`src/rtl/mult_exec_unit.sv`:
```
// Fixed-latency pipelined integer multiplier: RR stage for tag info, then LATENCY-1 multiply stages.
// Entries younger than a flushing branch are dropped as they advance; the output is masked the same way.
module mult_exec_unit #(
  parameter int unsigned LATENCY = 4,
  parameter int unsigned DWIDTH  = 32
) (
  input  logic              Clk,
  input  logic              Reset,
  input  logic              Iss_Mult,
  input  logic [5:0]        Iss_RdPhyAddrMul,
  input  logic [4:0]        Iss_RobTagMul,
  input  logic              Iss_RegWriteMul,
  input  logic [DWIDTH-1:0] PhyReg_MultRsData,
  input  logic [DWIDTH-1:0] PhyReg_MultRtData,
  input  logic              Cdb_Flush,
  input  logic [4:0]        Rob_TopPtr,
  input  logic [4:0]        Cdb_RobDepth,
  output logic              Mul_Done,
  output logic [DWIDTH-1:0] Mul_Out,
  output logic [5:0]        Mul_RdPhyAddr,
  output logic [4:0]        Mul_RobTag,
  output logic              Mul_RdWrite
);

  localparam int unsigned NumM  = LATENCY - 1;
  localparam int unsigned HalfW = DWIDTH / 2;

  // Stage 0 is RR; stages 1..NumM are the multiply stages, NumM drives the outputs.
  logic [NumM:0] valid_q, valid_d;
  logic [4:0]    tag_q [0:NumM];
  logic [4:0]    tag_d [0:NumM];
  logic [5:0]    rd_q  [0:NumM];
  logic [5:0]    rd_d  [0:NumM];
  logic          we_q  [0:NumM];
  logic          we_d  [0:NumM];

  // 5-bit wrap-around age relative to the ROB head.
  function automatic logic is_younger(input logic [4:0] tag, input logic [4:0] top,
                                      input logic [4:0] depth);
    logic [4:0] age;
    age = tag - top;
    return age > depth;
  endfunction

  always_comb begin
    valid_d[0] = Iss_Mult & ~(Cdb_Flush & is_younger(Iss_RobTagMul, Rob_TopPtr, Cdb_RobDepth));
    tag_d[0]   = Iss_RobTagMul;
    rd_d[0]    = Iss_RdPhyAddrMul;
    we_d[0]    = Iss_RegWriteMul;
    for (int k = 1; k <= NumM; k++) begin
      valid_d[k] = valid_q[k-1] &
                   ~(Cdb_Flush & is_younger(tag_q[k-1], Rob_TopPtr, Cdb_RobDepth));
      tag_d[k]   = tag_q[k-1];
      rd_d[k]    = rd_q[k-1];
      we_d[k]    = we_q[k-1];
    end
  end

  always_ff @(posedge Clk) begin
    if (Reset) begin
      valid_q <= '0;
      tag_q   <= '{default: '0};
      rd_q    <= '{default: '0};
      we_q    <= '{default: 1'b0};
    end else begin
      valid_q <= valid_d;
      tag_q   <= tag_d;
      rd_q    <= rd_d;
      we_q    <= we_d;
    end
  end

  // M1 holds two partial products split on the Rt halves; their sum is taken on the way out of M1.
  logic [DWIDTH-1:0] rt_lo, rt_hi;
  logic [DWIDTH-1:0] pp_lo_d, pp_hi_d, pp_lo_q, pp_hi_q;
  logic [DWIDTH-1:0] m1_sum;

  always_comb begin
    rt_lo   = DWIDTH'(PhyReg_MultRtData[HalfW-1:0]);
    rt_hi   = DWIDTH'(PhyReg_MultRtData[DWIDTH-1:HalfW]);
    pp_lo_d = PhyReg_MultRsData * rt_lo;
    pp_hi_d = (PhyReg_MultRsData * rt_hi) << HalfW;
  end

  always_ff @(posedge Clk) begin
    if (Reset) begin
      pp_lo_q <= '0;
      pp_hi_q <= '0;
    end else begin
      pp_lo_q <= pp_lo_d;
      pp_hi_q <= pp_hi_d;
    end
  end

  assign m1_sum = pp_lo_q + pp_hi_q;

  generate
    if (NumM == 1) begin : g_short
      assign Mul_Out = m1_sum;
    end else begin : g_long
      logic [DWIDTH-1:0] prod_q [2:NumM];
      logic [DWIDTH-1:0] prod_d [2:NumM];

      always_comb begin
        prod_d[2] = m1_sum;
        for (int k = 3; k <= NumM; k++) begin
          prod_d[k] = prod_q[k-1];
        end
      end

      always_ff @(posedge Clk) begin
        if (Reset) begin
          prod_q <= '{default: '0};
        end else begin
          prod_q <= prod_d;
        end
      end

      assign Mul_Out = prod_q[NumM];
    end
  endgenerate

  assign Mul_Done      = valid_q[NumM] &
                         ~(Cdb_Flush & is_younger(tag_q[NumM], Rob_TopPtr, Cdb_RobDepth));
  assign Mul_RdPhyAddr = rd_q[NumM];
  assign Mul_RobTag    = tag_q[NumM];
  assign Mul_RdWrite   = we_q[NumM];

endmodule
```
`config.mk`:
```
export PLATFORM = asap7
export DESIGN_NAME = mult_exec_unit
export DESIGN_NICKNAME = d
export VERILOG_FILES = /design/src/rtl/mult_exec_unit.sv
export SDC_FILE = /design/constraint.sdc
export NUM_CORES = 1
export LEC_CHECK = 0
export BUFFER_PORTS_ARGS = -buffer_cell BUFx2_ASAP7_75t_R
export CAP_MARGIN = 20
export CORE_MARGIN = 3
export CORE_UTILIZATION = 40
export CORNER = BC
export CTS_CLUSTER_DIAMETER = 10
export DETAILED_ROUTE_END_ITERATION = 10
export PLACE_DENSITY = 0.61
export SLEW_MARGIN = 20
export SYNTH_ARGS = -nofsm -noshare
export SYNTH_HDL_FRONTEND = slang
export SYNTH_SLANG_ARGS = --single-unit
export TNS_END_PERCENT = 1
```
`constraint.sdc`:
```
# times in ps, capacitances in fF
create_clock -name Clk -period 850 [get_ports Clk]
set_clock_uncertainty 15 [all_clocks]
set_input_delay 85 -clock Clk [delete_from_list [all_inputs] [get_ports Clk]]
set_output_delay 85 -clock Clk [all_outputs]
set_load 0.5 [all_outputs]
```
# == After elaboration in Yosys (flattened, before gate mapping) ==
# Index checks and enable logic that the tools add are counted.
# classes
magnitude_cmp,5
add_sub_neg,6
bitwise_logic,15
multipliers,2
# op_table
cell,count
adder 32 bit,1
multiplier 32 x 16 -> 16 bit,1
multiplier 32 x 16 -> 32 bit,1
greater-than comparator 5 bit,5
subtractor 5 bit,5
bitwise AND 1 bit,10
inverter 1 bit,5
# totals
word_cells,46
inputBits,90
regBits,180

# == Longest topological paths before layout ==
# Gate-level depths: netlist of run 1.
# depth
depth_word,5
ltp_mapped,28

# == Least setup slack after synthesis of run 1 ==
# No wires, ideal clock.
# synth_timing
path_kind,input -> register
startpoint,input port PhyReg_MultRsData[2]
endpoint,register pp_lo_q[26]
n_path_buf,4
setup_time_ps,14.9
stages,22
setup_slack_ps,136.3
arrival_time_ps,683.8
cell_sequence,BUFx2 > BUFx2 > BUFx2 > BUFx2 > AND2x2 > FAx1 > INVx1 > FAx1 > XOR2x2 > XOR2x2 > FAx1 > INVx1 > FAx1 > OA211x2 > OR5x1 > OA211x2 > OA31x2 > OAI21x1 > AO221x2 > AO21x2 > XOR2x1 > AND2x4
# synth_between
elab_chain_len,1
# synth_rtl
item,line_no,rtl
start: declaration,13,"input logic [DWIDTH-1:0] PhyReg_MultRsData,"
multiplier 32 x 16 -> 32 bit,81,pp_lo_d = PhyReg_MultRsData * rt_lo;
end signal: assignment,90,pp_lo_q <= pp_lo_d;
end: declaration,75,"logic [DWIDTH-1:0] pp_lo_d, pp_hi_d, pp_lo_q, pp_hi_q;"
# Every way passes these cells.
# A chain may end at the register's enable or synchronous reset.

# == Final worst setup path of run 1 ==
# layout_timing
startpoint,input port PhyReg_MultRtData[1]
endpoint,register pp_lo_q[26]
# layout_between
elab_chain_len,1
# layout_rtl
item,line_no,rtl
start: declaration,14,"input logic [DWIDTH-1:0] PhyReg_MultRtData,"
multiplier 32 x 16 -> 32 bit,81,
# Every way passes these cells.

==> impl_metrics.yaml, run 1 <==
clock_tree:
  cts_root_buf: "BUFx8"
  cts_made_buffers: 17
  cts_max_level: 4
  clock_latency_ps: 62
  ctsResizeCount: 0
  cts.sinks: 164
  holdBufCountCts: 0
  path_clk_slew_ps: 11
  cts_setup_buffers: 0
  cts_tree: "built"
  clock_path_buffers: 2
worst_hold_path:
  hold_class: "reg -> reg"
grt:
  grt_max_degree: 100
  grt_remaining_overflow: 0
  grt_pass1_wl_um: 9430
  grt_pass1_vias: 17952
  grt_use_total: 0.0646
sta:
  fin_crit_sh: 0.797
  fin_crit_ps: 678
  final_hold_viol_count: 0
  drv_slew: 0
  fmax_ghz: 1.48
  timing.setup.tns_ps: 0
  setup_violations: 0
  rsz0062_at_grt: "false"
  max_slew_margin: 0.544
  tightestPinTransition_ps: 146
routing:
  ant_nets: 0
  route.detailed.drc: 0
  vias: 17766
  drt_wl_total_um: 5790
  via_per_inst: 6.11
  drtIter0Drc: 329
  first_pass_iters: 4
  drt-wirelength-per-cell_um: 1.99
floorplan:
  ios: 135
  fp-row-count: 100
  initial_core_util: 0.406
  die_y_um: 33.4
  die_w_um: 33.4
  die-area_mm2: 0.00111
  core_area_um2: 738
cells_and_area:
  drive_above_1_share: 0.419
  num_antenna_cells: 0
  area_growth_syn_to_layout_pct: 5.86
  nets: 3137
synthesis:
  ys_ff_latch: 164
  ys_async_sr_fraction: 0
  ys_warn_count: 1
  netlist_instances: 2608
  synth_seq_area_share: 0.160
  synth.net_count: 3100
  netlist_area_um2: 299
  yosysUniqueCellTypes: 37
  syn_area_per_cell_um2: 0.115
  ys.flop_type: "DFFHQNx1"
worst_setup_path:
  startpoint_type: "primary input"
  crit_arrival_ps: 708
  cp.required_ps: 880
  cp-end-kind: "register"
  crit_fanout: 32
  setup.worst_path.class: "in -> reg"
run:
  maxCapViolations: 0
run_status:
  outcome: "complete, no violations"
place:
  routabilityCongestion: 0.564
  port_buffers: 134
  dp_hpwl_um: 4980
cell type report:
type	count	area, um2
clock buffer	22	6.85
clock inverter	10	1.72
fill	3738	421
inverter	702	30.7
multi-input combinational	1622	212
sequential	164	47.8
tap	251	7.32
timing repair buffer	138	10.4
state kept, by name (all words and copies together) (netlist names):
name and count:
g_long.prod_d 32, Mul_RdPhyAddr 6, Mul_Out 32, Mul_RdWrite 1
Mul_RobTag 5, tag_d 15, rd_d 18, we_d 3
pp_hi_q 16, valid_q 4, pp_lo_q 32
layout by cell type, fill, tap and decap left out, types with 2 or more instances in the layout:
master / n
OA211x2: 8
FAx1: 402
AND3x1: 25
OA31x2: 3
OA21x2: 28
AO21x2: 2
BUFx3: 3
INVx6: 2
BUFx2: 133
OA22x2: 3
BUFx16f: 17
INVx1: 702
NOR2x1: 126
OR3x1: 11
OA222x2: 2
XNOR2x2: 145
BUFx24: 3
OAI21x1: 5
BUFx4f: 2
AND2x2: 566
AO221x1: 2
OR4x1: 3
XNOR2x1: 5
AO21x1: 15
INVx5: 3
AOI21x1: 4
AO221x2: 3
NAND3x1: 2
MAJx2: 72
XOR2x1: 2
NAND2x1: 68
CKINVDCx5p33: 2
XOR2x2: 85
AND4x1: 3
OR2x2: 25
DFFHQNx1: 164
cell families (layout without fill, tap and decap cells):
family | after synthesis | count (layout) | share of synthesized area
AO/OA/AOI/OAI | 77 | 77 | 0.0299
flip-flops | 164 | 164 | 0.160
XOR/XNOR | 237 | 237 | 0.127
adder cells (fa/ha/maj) | 474 | 474 | 0.306
AND/OR/NAND/NOR | 834 | 834 | 0.245
buffers and inverters | 822 | 872 | 0.132
synthesized netlist by cell type, types with 2 or more instances:
cell type  instances  share of area
XOR2x2            85          0.046
OR2x2             25         0.0073
AO21x2             2        0.00068
OA211x2            8         0.0031
OR4x1              3         0.0010
OA31x2             3         0.0022
OA22x2             3         0.0015
BUFx3              3        0.00088
AOI21x1            4         0.0016
NOR2x1           126          0.037
XNOR2x2          145          0.078
AND3x1            25         0.0073
OAI21x1            5         0.0019
DFFHQNx1         164           0.16
MAJx2             72          0.032
INVx1            702           0.10
AO221x1            2        0.00097
NAND2x1           68          0.020
NAND3x1            2         0.0011
OR3x1             11         0.0032
AO221x2            3         0.0016
AND4x1             3         0.0010
OA222x2            2         0.0012
BUFx2            117          0.028
OA21x2            28         0.0095
AND2x2           566           0.17
XNOR2x1            5         0.0029
XOR2x1             2         0.0012
AO21x1            15         0.0044
FAx1             402           0.27
stage by stage:
stage	instances	hold WS (ps)	util	instance area (um2)	setup WS, ps
after floorplan	2608	17.8	-	299	136
after global placement	2876	17.9	0.417	308	127
after detailed placement	2876	18.1	0.417	308	116
after CTS	2908	13.9	0.429	317	180
after global routing	2909	14.6	0.429	317	153
final	2909	14.2	0.429	317	172
metal layers:
| metal | vias up | routed length (um) | track usage |
|---|---|---|---|
| M7 | - | 0 | 0 |
| M6 | 0 | 0 | 0 |
| M5 | 0 | 188 | 0.0160 |
| M4 | 91 | 498 | 0.0151 |
| M3 | 791 | 2860 | 0.130 |
| M2 | 10366 | 2250 | 0.152 |
| M1 | 6518 | - | - |
path summary, 6_finish.rpt:
path,start,end,slack (ps),depth (start not counted)
worst max-delay path,PhyReg_MultRtData[1],pp_lo_q[26],172,20
worst max register to register,pp_hi_q[16],g_long.prod_d[31],391,22
worst min-delay path,g_long.prod_d[26],Mul_Out[26],14,1
worst min register to register,g_long.prod_d[26],Mul_Out[26],14,1
critical path, stage by stage:
cell     delay [ps]
BUFx2            33
AND2x2           37
FAx1             32
INVx1            15
FAx1             53
NOR2x1           18
FAx1             32
INVx1            14
FAx1             31
INVx1            14
FAx1             91
OA211x2          60
OR5x1            33
OA211x2          27
OA31x2           21
OAI21x1          14
AO221x2          27
AO21x2           19
XOR2x1           16
AND2x4           15
Power of run 1 is not shown: default switching activity piles up to over one toggle a cycle in this logic, so the estimate is an artifact.
==> run 2, diff against run 1 <==
--- a/config.mk
+++ b/config.mk
@@ -5,6 +5,7 @@
 export SDC_FILE = /design/constraint.sdc
 export NUM_CORES = 1
 export LEC_CHECK = 0
+export ABC_AREA = 1
 export BUFFER_PORTS_ARGS = -buffer_cell BUFx2_ASAP7_75t_R
 export CAP_MARGIN = 20
 export CORE_MARGIN = 3
@@ -12,7 +13,7 @@
 export CORNER = BC
 export CTS_CLUSTER_DIAMETER = 10
 export DETAILED_ROUTE_END_ITERATION = 10
-export PLACE_DENSITY = 0.61
+export PLACE_DENSITY = 0.63
 export SLEW_MARGIN = 20
 export SYNTH_ARGS = -nofsm -noshare
 export SYNTH_HDL_FRONTEND = slang
==> constraint.sdc (replaced) <==
# times in ps, capacitances in fF
create_clock -name Clk -period 610 [get_ports Clk]
set_clock_uncertainty 15 [all_clocks]
set_input_delay 61 -clock Clk [delete_from_list [all_inputs] [get_ports Clk]]
set_output_delay 61 -clock Clk [all_outputs]
set_load 0.5 [all_outputs]
==> run 2 against run 1 <==
Critical path depth increased by 4. Final area increased by 4.5%. Worst hold slack got worse by 10 ps. Largest cell class unchanged. Register-to-register slack got worse by 230 ps. First-iteration DRC count increased by 31%. Clock-buffer cell count increased by 2. Sequential cell count unchanged. Critical endpoint is now pp_lo_q[22]. Non-clock buffer count increased by 98. Via count increased by 5.2%. Wire length decreased by 1.7%.
==> impl_metrics.yaml, run 2 <==
sta:
  drv_slew: 0
  setup_violations: 0
  tightestPinTransition_ps: 132
  fin_crit_sh: 0.910
  final_hold_viol_count: 0
  fin_crit_ps: 555
  setup_ws_ps: 55.0
  max_slew_margin: 0.588
  rsz0062_at_grt: "false"
  fmax_ghz: 1.80
synthesis:
  synth.net_count: 3237
  ys_async_sr_fraction: 0
  ys_warn_count: 1
  ys.flop_type: "DFFHQNx1"
  synthTopCellsByArea: "FAx1 (27%), DFFHQNx1 (16%), AND2x2 (15%)"
  synth_seq_area_share: 0.156
  syn_area_per_cell_um2: 0.111
  yosysUniqueCellTypes: 36
  yosysMostFrequentCell: "INVx1"
  synth_common_cells: "INVx1 (773), AND2x2 (539), FAx1 (402)"
  ys_ff_latch: 164
  synth_top_area_frac: 0.268
  netlist_instances: 2745
  netlist_area_um2: 306
  synth_top_area_cell: "FAx1"
place:
  port_buffers: 134
  pre_cts_ws_ps: -2.53
  routabilityCongestion: 0.582
  post_dp_cell_area_um2: 323
  dp_hpwl_um: 5050
routing:
  via_per_inst: 5.95
  drtIter0Drc: 432
  route.detailed.drc: 0
  ant_nets: 0
  drt_wl_total_um: 5700
  first_pass_iters: 6
  vias: 18696
  drt-wirelength-per-cell_um: 1.81
floorplan:
  die_w_um: 33.7
  ios: 135
  fp-row-count: 101
  die-area_mm2: 0.00113
  core_area_um2: 752
  die_y_um: 33.7
  initial_core_util: 0.407
cells_and_area:
  drive_above_1_share: 0.367
  finalInstanceArea_um2: 331
  area_growth_syn_to_layout_pct: 8.19
  mostFrequentLayoutCell: "INVx1"
  most-common-layout-cells: "INVx1 (773), AND2x2 (539), FAx1 (402), NOR2x1 (182), DFFHQNx1 (164)"
  num_antenna_cells: 0
  nets: 3370
  post-route-util: 0.440
  fill_cells: 3939
worst_setup_path:
  startpoint_type: "primary input"
  cp-end-kind: "register"
  setup.worst_path.class: "in -> reg"
  crit_arrival_ps: 581
  crit_fanout: 22
  cp.required_ps: 636
clock_tree:
  path_clk_slew_ps: 10
  cts_tree: "built"
  clock_latency_ps: 59
  cts_made_buffers: 17
  cts.sinks: 164
  cts_max_level: 4
  clock_path_buffers: 2
  cts_root_buf: "BUFx8"
  ctsResizeCount: 0
grt:
  grt_use_total: 0.0628
  grt_pass1_vias: 18319
  grt_pass1_wl_um: 9440
  grt_max_degree: 48
  grt_remaining_overflow: 0
worst_hold_path:
  hold_class: "in -> reg"
run_status:
  outcome: "complete, no violations"
run:
  maxCapViolations: 0
[run 2: through the flow]
| step | hold WS [ps] | std cells | TNS (ps) |
|---|---|---|---|
| 2_1_floorplan | 15.2 | 2745 | 0 |
| 3_3_place_gp | 15.4 | 3105 | 0 |
| 3_5_place_dp | 16.2 | 3105 | -3.60 |
| 4_1_cts | 2.40 | 3144 | 0 |
| 5_1_grt | 0.198 | 3144 | 0 |
| 6_report | 3.75 | 3144 | 0 |
[run 2: cell families (layout without fill, tap and decap cells)]
logic type / count (synthesis) / after routing / synth area share
AO/OA/AOI/OAI: 188 / 188 / 0.0676
AND/OR/NAND/NOR: 888 / 888 / 0.259
flip-flops: 164 / 164 / 0.156
adder cells (fa/ha/maj): 415 / 415 / 0.274
buffers and inverters: 899 / 1045 / 0.142
XOR/XNOR: 191 / 191 / 0.101
[run 2: final timing paths]
check | endpoint | from | depth (start not counted) | slack (ps)
worst max register to register | g_long.prod_d[31] | pp_lo_q[16] | 23 | 164
worst min-delay path | tag_d[14] | Iss_RobTagMul[4] | 2 | 4
worst max-delay path | pp_lo_q[22] | PhyReg_MultRtData[1] | 24 | 55
worst min register to register | g_long.prod_d[6] | pp_lo_q[6] | 1 | 13
[run 2: cell type report]
cell class	count	area, um2	share of cell area
multi-input cells	1682	215	0.648
flip-flops and latches	164	47.8	0.144
inverters	777	34.0	0.103
repair buffers	236	19.5	0.0588
well taps	253	7.38	0.0223
clock buffers	24	6.84	0.0207
clock inverters	8	0.889	0.00269
[run 2: what timing repair did]
action | 4_1_cts | 5_1_grt
hold endpoints to repair | 7 | 0
hold buffers | 7 | 0
setup buffers | 0 | 0
[run 2: critical path, stage by stage]
cell     delay, ps
BUFx2           29
AND2x2          31
FAx1            30
INVx1           15
FAx1            30
INVx1           14
FAx1            31
INVx1           14
FAx1            37
INVx1           17
FAx1            32
INVx1           14
FAx1            44
NOR2x1          19
NOR2x1          16
INVx1           14
NOR2x1          16
NAND2x1         15
NAND2x1          9
AOI21x1         16
OAI21x1         14
AO21x1          21
XNOR2x1         20
NOR2x1           9
[run 2: layer usage]
layer	wire length (um)	up-vias	GRT usage	share of wire
M1	-	7056	-	-
M2	2390	10699	0.160	0.42
M3	2630	862	0.119	0.46
M4	569	79	0.0175	0.10
M5	104	0	0.00840	0.018
M6	0	0	0	0
M7	0	-	0	0
Power of run 2 is left out for the same reason.
==> run 3, diff against run 2 <==
--- a/config.mk
+++ b/config.mk
@@ -5,15 +5,15 @@
 export SDC_FILE = /design/constraint.sdc
 export NUM_CORES = 1
 export LEC_CHECK = 0
-export ABC_AREA = 1
+export ABC_AREA = 0
 export BUFFER_PORTS_ARGS = -buffer_cell BUFx2_ASAP7_75t_R
 export CAP_MARGIN = 20
-export CORE_MARGIN = 3
+export CORE_MARGIN = 1
 export CORE_UTILIZATION = 40
 export CORNER = BC
 export CTS_CLUSTER_DIAMETER = 10
 export DETAILED_ROUTE_END_ITERATION = 10
-export PLACE_DENSITY = 0.63
+export PLACE_DENSITY = 0.64
 export SLEW_MARGIN = 20
 export SYNTH_ARGS = -nofsm -noshare
 export SYNTH_HDL_FRONTEND = slang
==> run 3 against run 2 <==
Via count up 1.3%. Highest routed layer unchanged. Critical path depth fell by 1. Non-clock buffer count rose by 88. Largest cell class unchanged. Register-to-register slack got worse by 17 ps.
==> impl_metrics.yaml, run 3 (same netlist as run 1, synthesis figures left out) <==
routing:
  drt_wl_total_um: 5950
  via_per_inst: 6.12
  wl_m4_um: 574
  drtIter0Drc: 501
  m3_length_um: 3020
  ant_nets: 0
  drt-wirelength-per-cell_um: 1.92
  vias: 18944
  m2_length_um: 2250
  top_layer: "M5"
  route.detailed.drc: 0
  first_pass_iters: 4
sta:
  fmax_ghz: 1.71
  tightestPinTransition_ps: 175
  drv_slew: 0
  max_slew_margin: 0.453
  setup_violations: 0
  fin_crit_ps: 584
  timing.setup.tns_ps: 0
  rsz0062_at_grt: "false"
  final_hold_viol_count: 0
  fin_worst_hold_slack_ps: 5.19
  fin_crit_sh: 0.957
place:
  post_dp_cell_area_um2: 325
  dp_cells: 3054
  routabilityCongestion: 0.586
  port_buffers: 134
  dp_hpwl_um: 5280
floorplan:
  die_y_um: 29.4
  ios: 135
  core_area_um2: 745
  initial_core_util: 0.402
  die_w_um: 29.4
  fp-row-count: 101
  die-area_um2: 862
cells_and_area:
  drive_above_1_share: 0.457
  layout.area.seq_um2: 47.8
  fill_cells: 3681
  most-common-layout-cells: "INVx1 (702), AND2x2 (565), FAx1 (402), DFFHQNx1 (164), BUFx3 (160)"
  num_antenna_cells: 0
  finalInstanceArea_um2: 335
  area_growth_syn_to_layout_pct: 11.9
  mostFrequentLayoutCell: "INVx1"
  stdcell_count: 3097
  nets: 3323
  multi_input_area_um2: 212
clock_tree:
  cts_tree: "built"
  cts_root_buf: "BUFx8"
  clock_latency_ps: 62
  clock_path_buffers: 2
  cts_made_buffers: 17
  cts_max_level: 4
  cts.sinks: 164
  path_clk_slew_ps: 11
worst_setup_path:
  startpoint_type: "primary input"
  crit_arrival_ps: 620
  cp-endpoint: "pp_lo_q[26]"
  slowest_delay_ps: 72
  setup.worst_path.class: "in -> reg"
  cp.required_ps: 646
  crit_cells: 23
  r2r_cells: 22
  r2r_start: "pp_lo_q[16]"
  crit_family: "adder cells"
  ff2ff_setup_slack_ps: 147
  cpMostUsedCell: "FAx1"
  critical_path.slowest_cell: "FAx1"
  cp-startpoint: "PhyReg_MultRtData[5]"
  crit_fanout: 11
  r2r_end: "g_long.prod_d[31]"
  path_buf_inv: 7
  cp-end-kind: "register"
  crit_path_cell_trace: "BUFx2, BUFx3, BUFx6f, BUFx3, AND2x2, FAx1, INVx1, FAx1, OR3x1, INVx1, FAx1, BUFx3, XOR2x2, FAx1, OA222x2, OA21x2, OA211x2, OAI21x1, AO21x2, AO221x2, AO21x2, XOR2x1, AND2x4"
grt:
  grt_pass1_vias: 18955
  grt_pass1_wl_um: 9780
  grt_max_degree: 64
  grt_use_total: 0.0870
  grt_remaining_overflow: 0
run_status:
  outcome: "complete, no violations"
run:
  maxCapViolations: 0
worst_hold_path:
  hold_class: "in -> reg"
[run 3: cell types whose count changed in the layout (fill, tap and decap cells not counted), moves of 12 or more]
cell / previous run / this run
NAND2x1: 112 / 68
XOR2x1: 22 / 2
NOR2x1: 182 / 126
OA21x2: 40 / 28
XOR2x2: 143 / 85
MAJx2: 13 / 72
AO21x1: 45 / 15
XNOR2x2: 22 / 145
BUFx3: 81 / 160
OAI21x1: 28 / 5
INVx1: 773 / 702
OR2x2: 12 / 25
AND2x2: 539 / 565
AOI21x1: 45 / 4
[run 3: timing repair]
action	CTS	global route
setup endpoints to repair	0	4
hold endpoints to repair	8	0
hold buffers	8	0
gates resized for setup	0	0
setup buffers	0	2
[run 3: final cells by class]
| cell class | count | area share |
|---|---|---|
| Tap cell | 253 | 0.0220 |
| Clock inverter | 11 | 0.00727 |
| Timing Repair Buffer | 324 | 0.0830 |
| Sequential cell | 164 | 0.143 |
| Clock buffer | 21 | 0.0199 |
| Multi-Input combinational cell | 1622 | 0.633 |
| Inverter | 702 | 0.0917 |
[run 3: per-layer routing]
layer  up-vias  track usage
M6           0            0
M7           -            0
M5           0       0.0113
M3        1054        0.179
M4          84       0.0200
M2       10913        0.213
M1        6893            -
[run 3: worst reg2reg max path, stage by stage, from the launching register on]
cell      delay [ps]
DFFHQNx1          41
NOR2x1            14
FAx1              15
INVx1             12
FAx1              14
INVx1             13
FAx1              15
INVx1             12
FAx1              14
INVx1             13
FAx1              15
INVx1             12
FAx1              23
MAJx2             26
MAJx2             22
MAJx2             21
MAJx2             21
FAx1              26
FAx1              29
MAJx2             26
MAJx2             20
XNOR2x2           20
AND2x2            14
[run 3: through the flow]
stage	setup WS, ps	utilization
after floorplan	-22.0	-
after global placement	-39.8	0.436
after detailed placement	-42.3	0.436
after CTS	23.6	0.449
after global routing	7.91	0.449
final	26.2	0.449
[run 3: worst min-delay path by stage]
stage                                  from                to  slack, ps  cells past startpoint
after floorplan           g_long.prod_d[31]       Mul_Out[31]         18                      1
after global placement    g_long.prod_d[19]       Mul_Out[19]         18                      1
after detailed placement         pp_lo_q[5]  g_long.prod_d[5]         18                      1
after CTS                  Iss_RobTagMul[3]         tag_d[13]          2                      2
after global routing       Iss_RobTagMul[4]         tag_d[14]          3                      2
final                      Iss_RobTagMul[3]         tag_d[13]          5                      2
Power of run 3 is left out for the same reason.
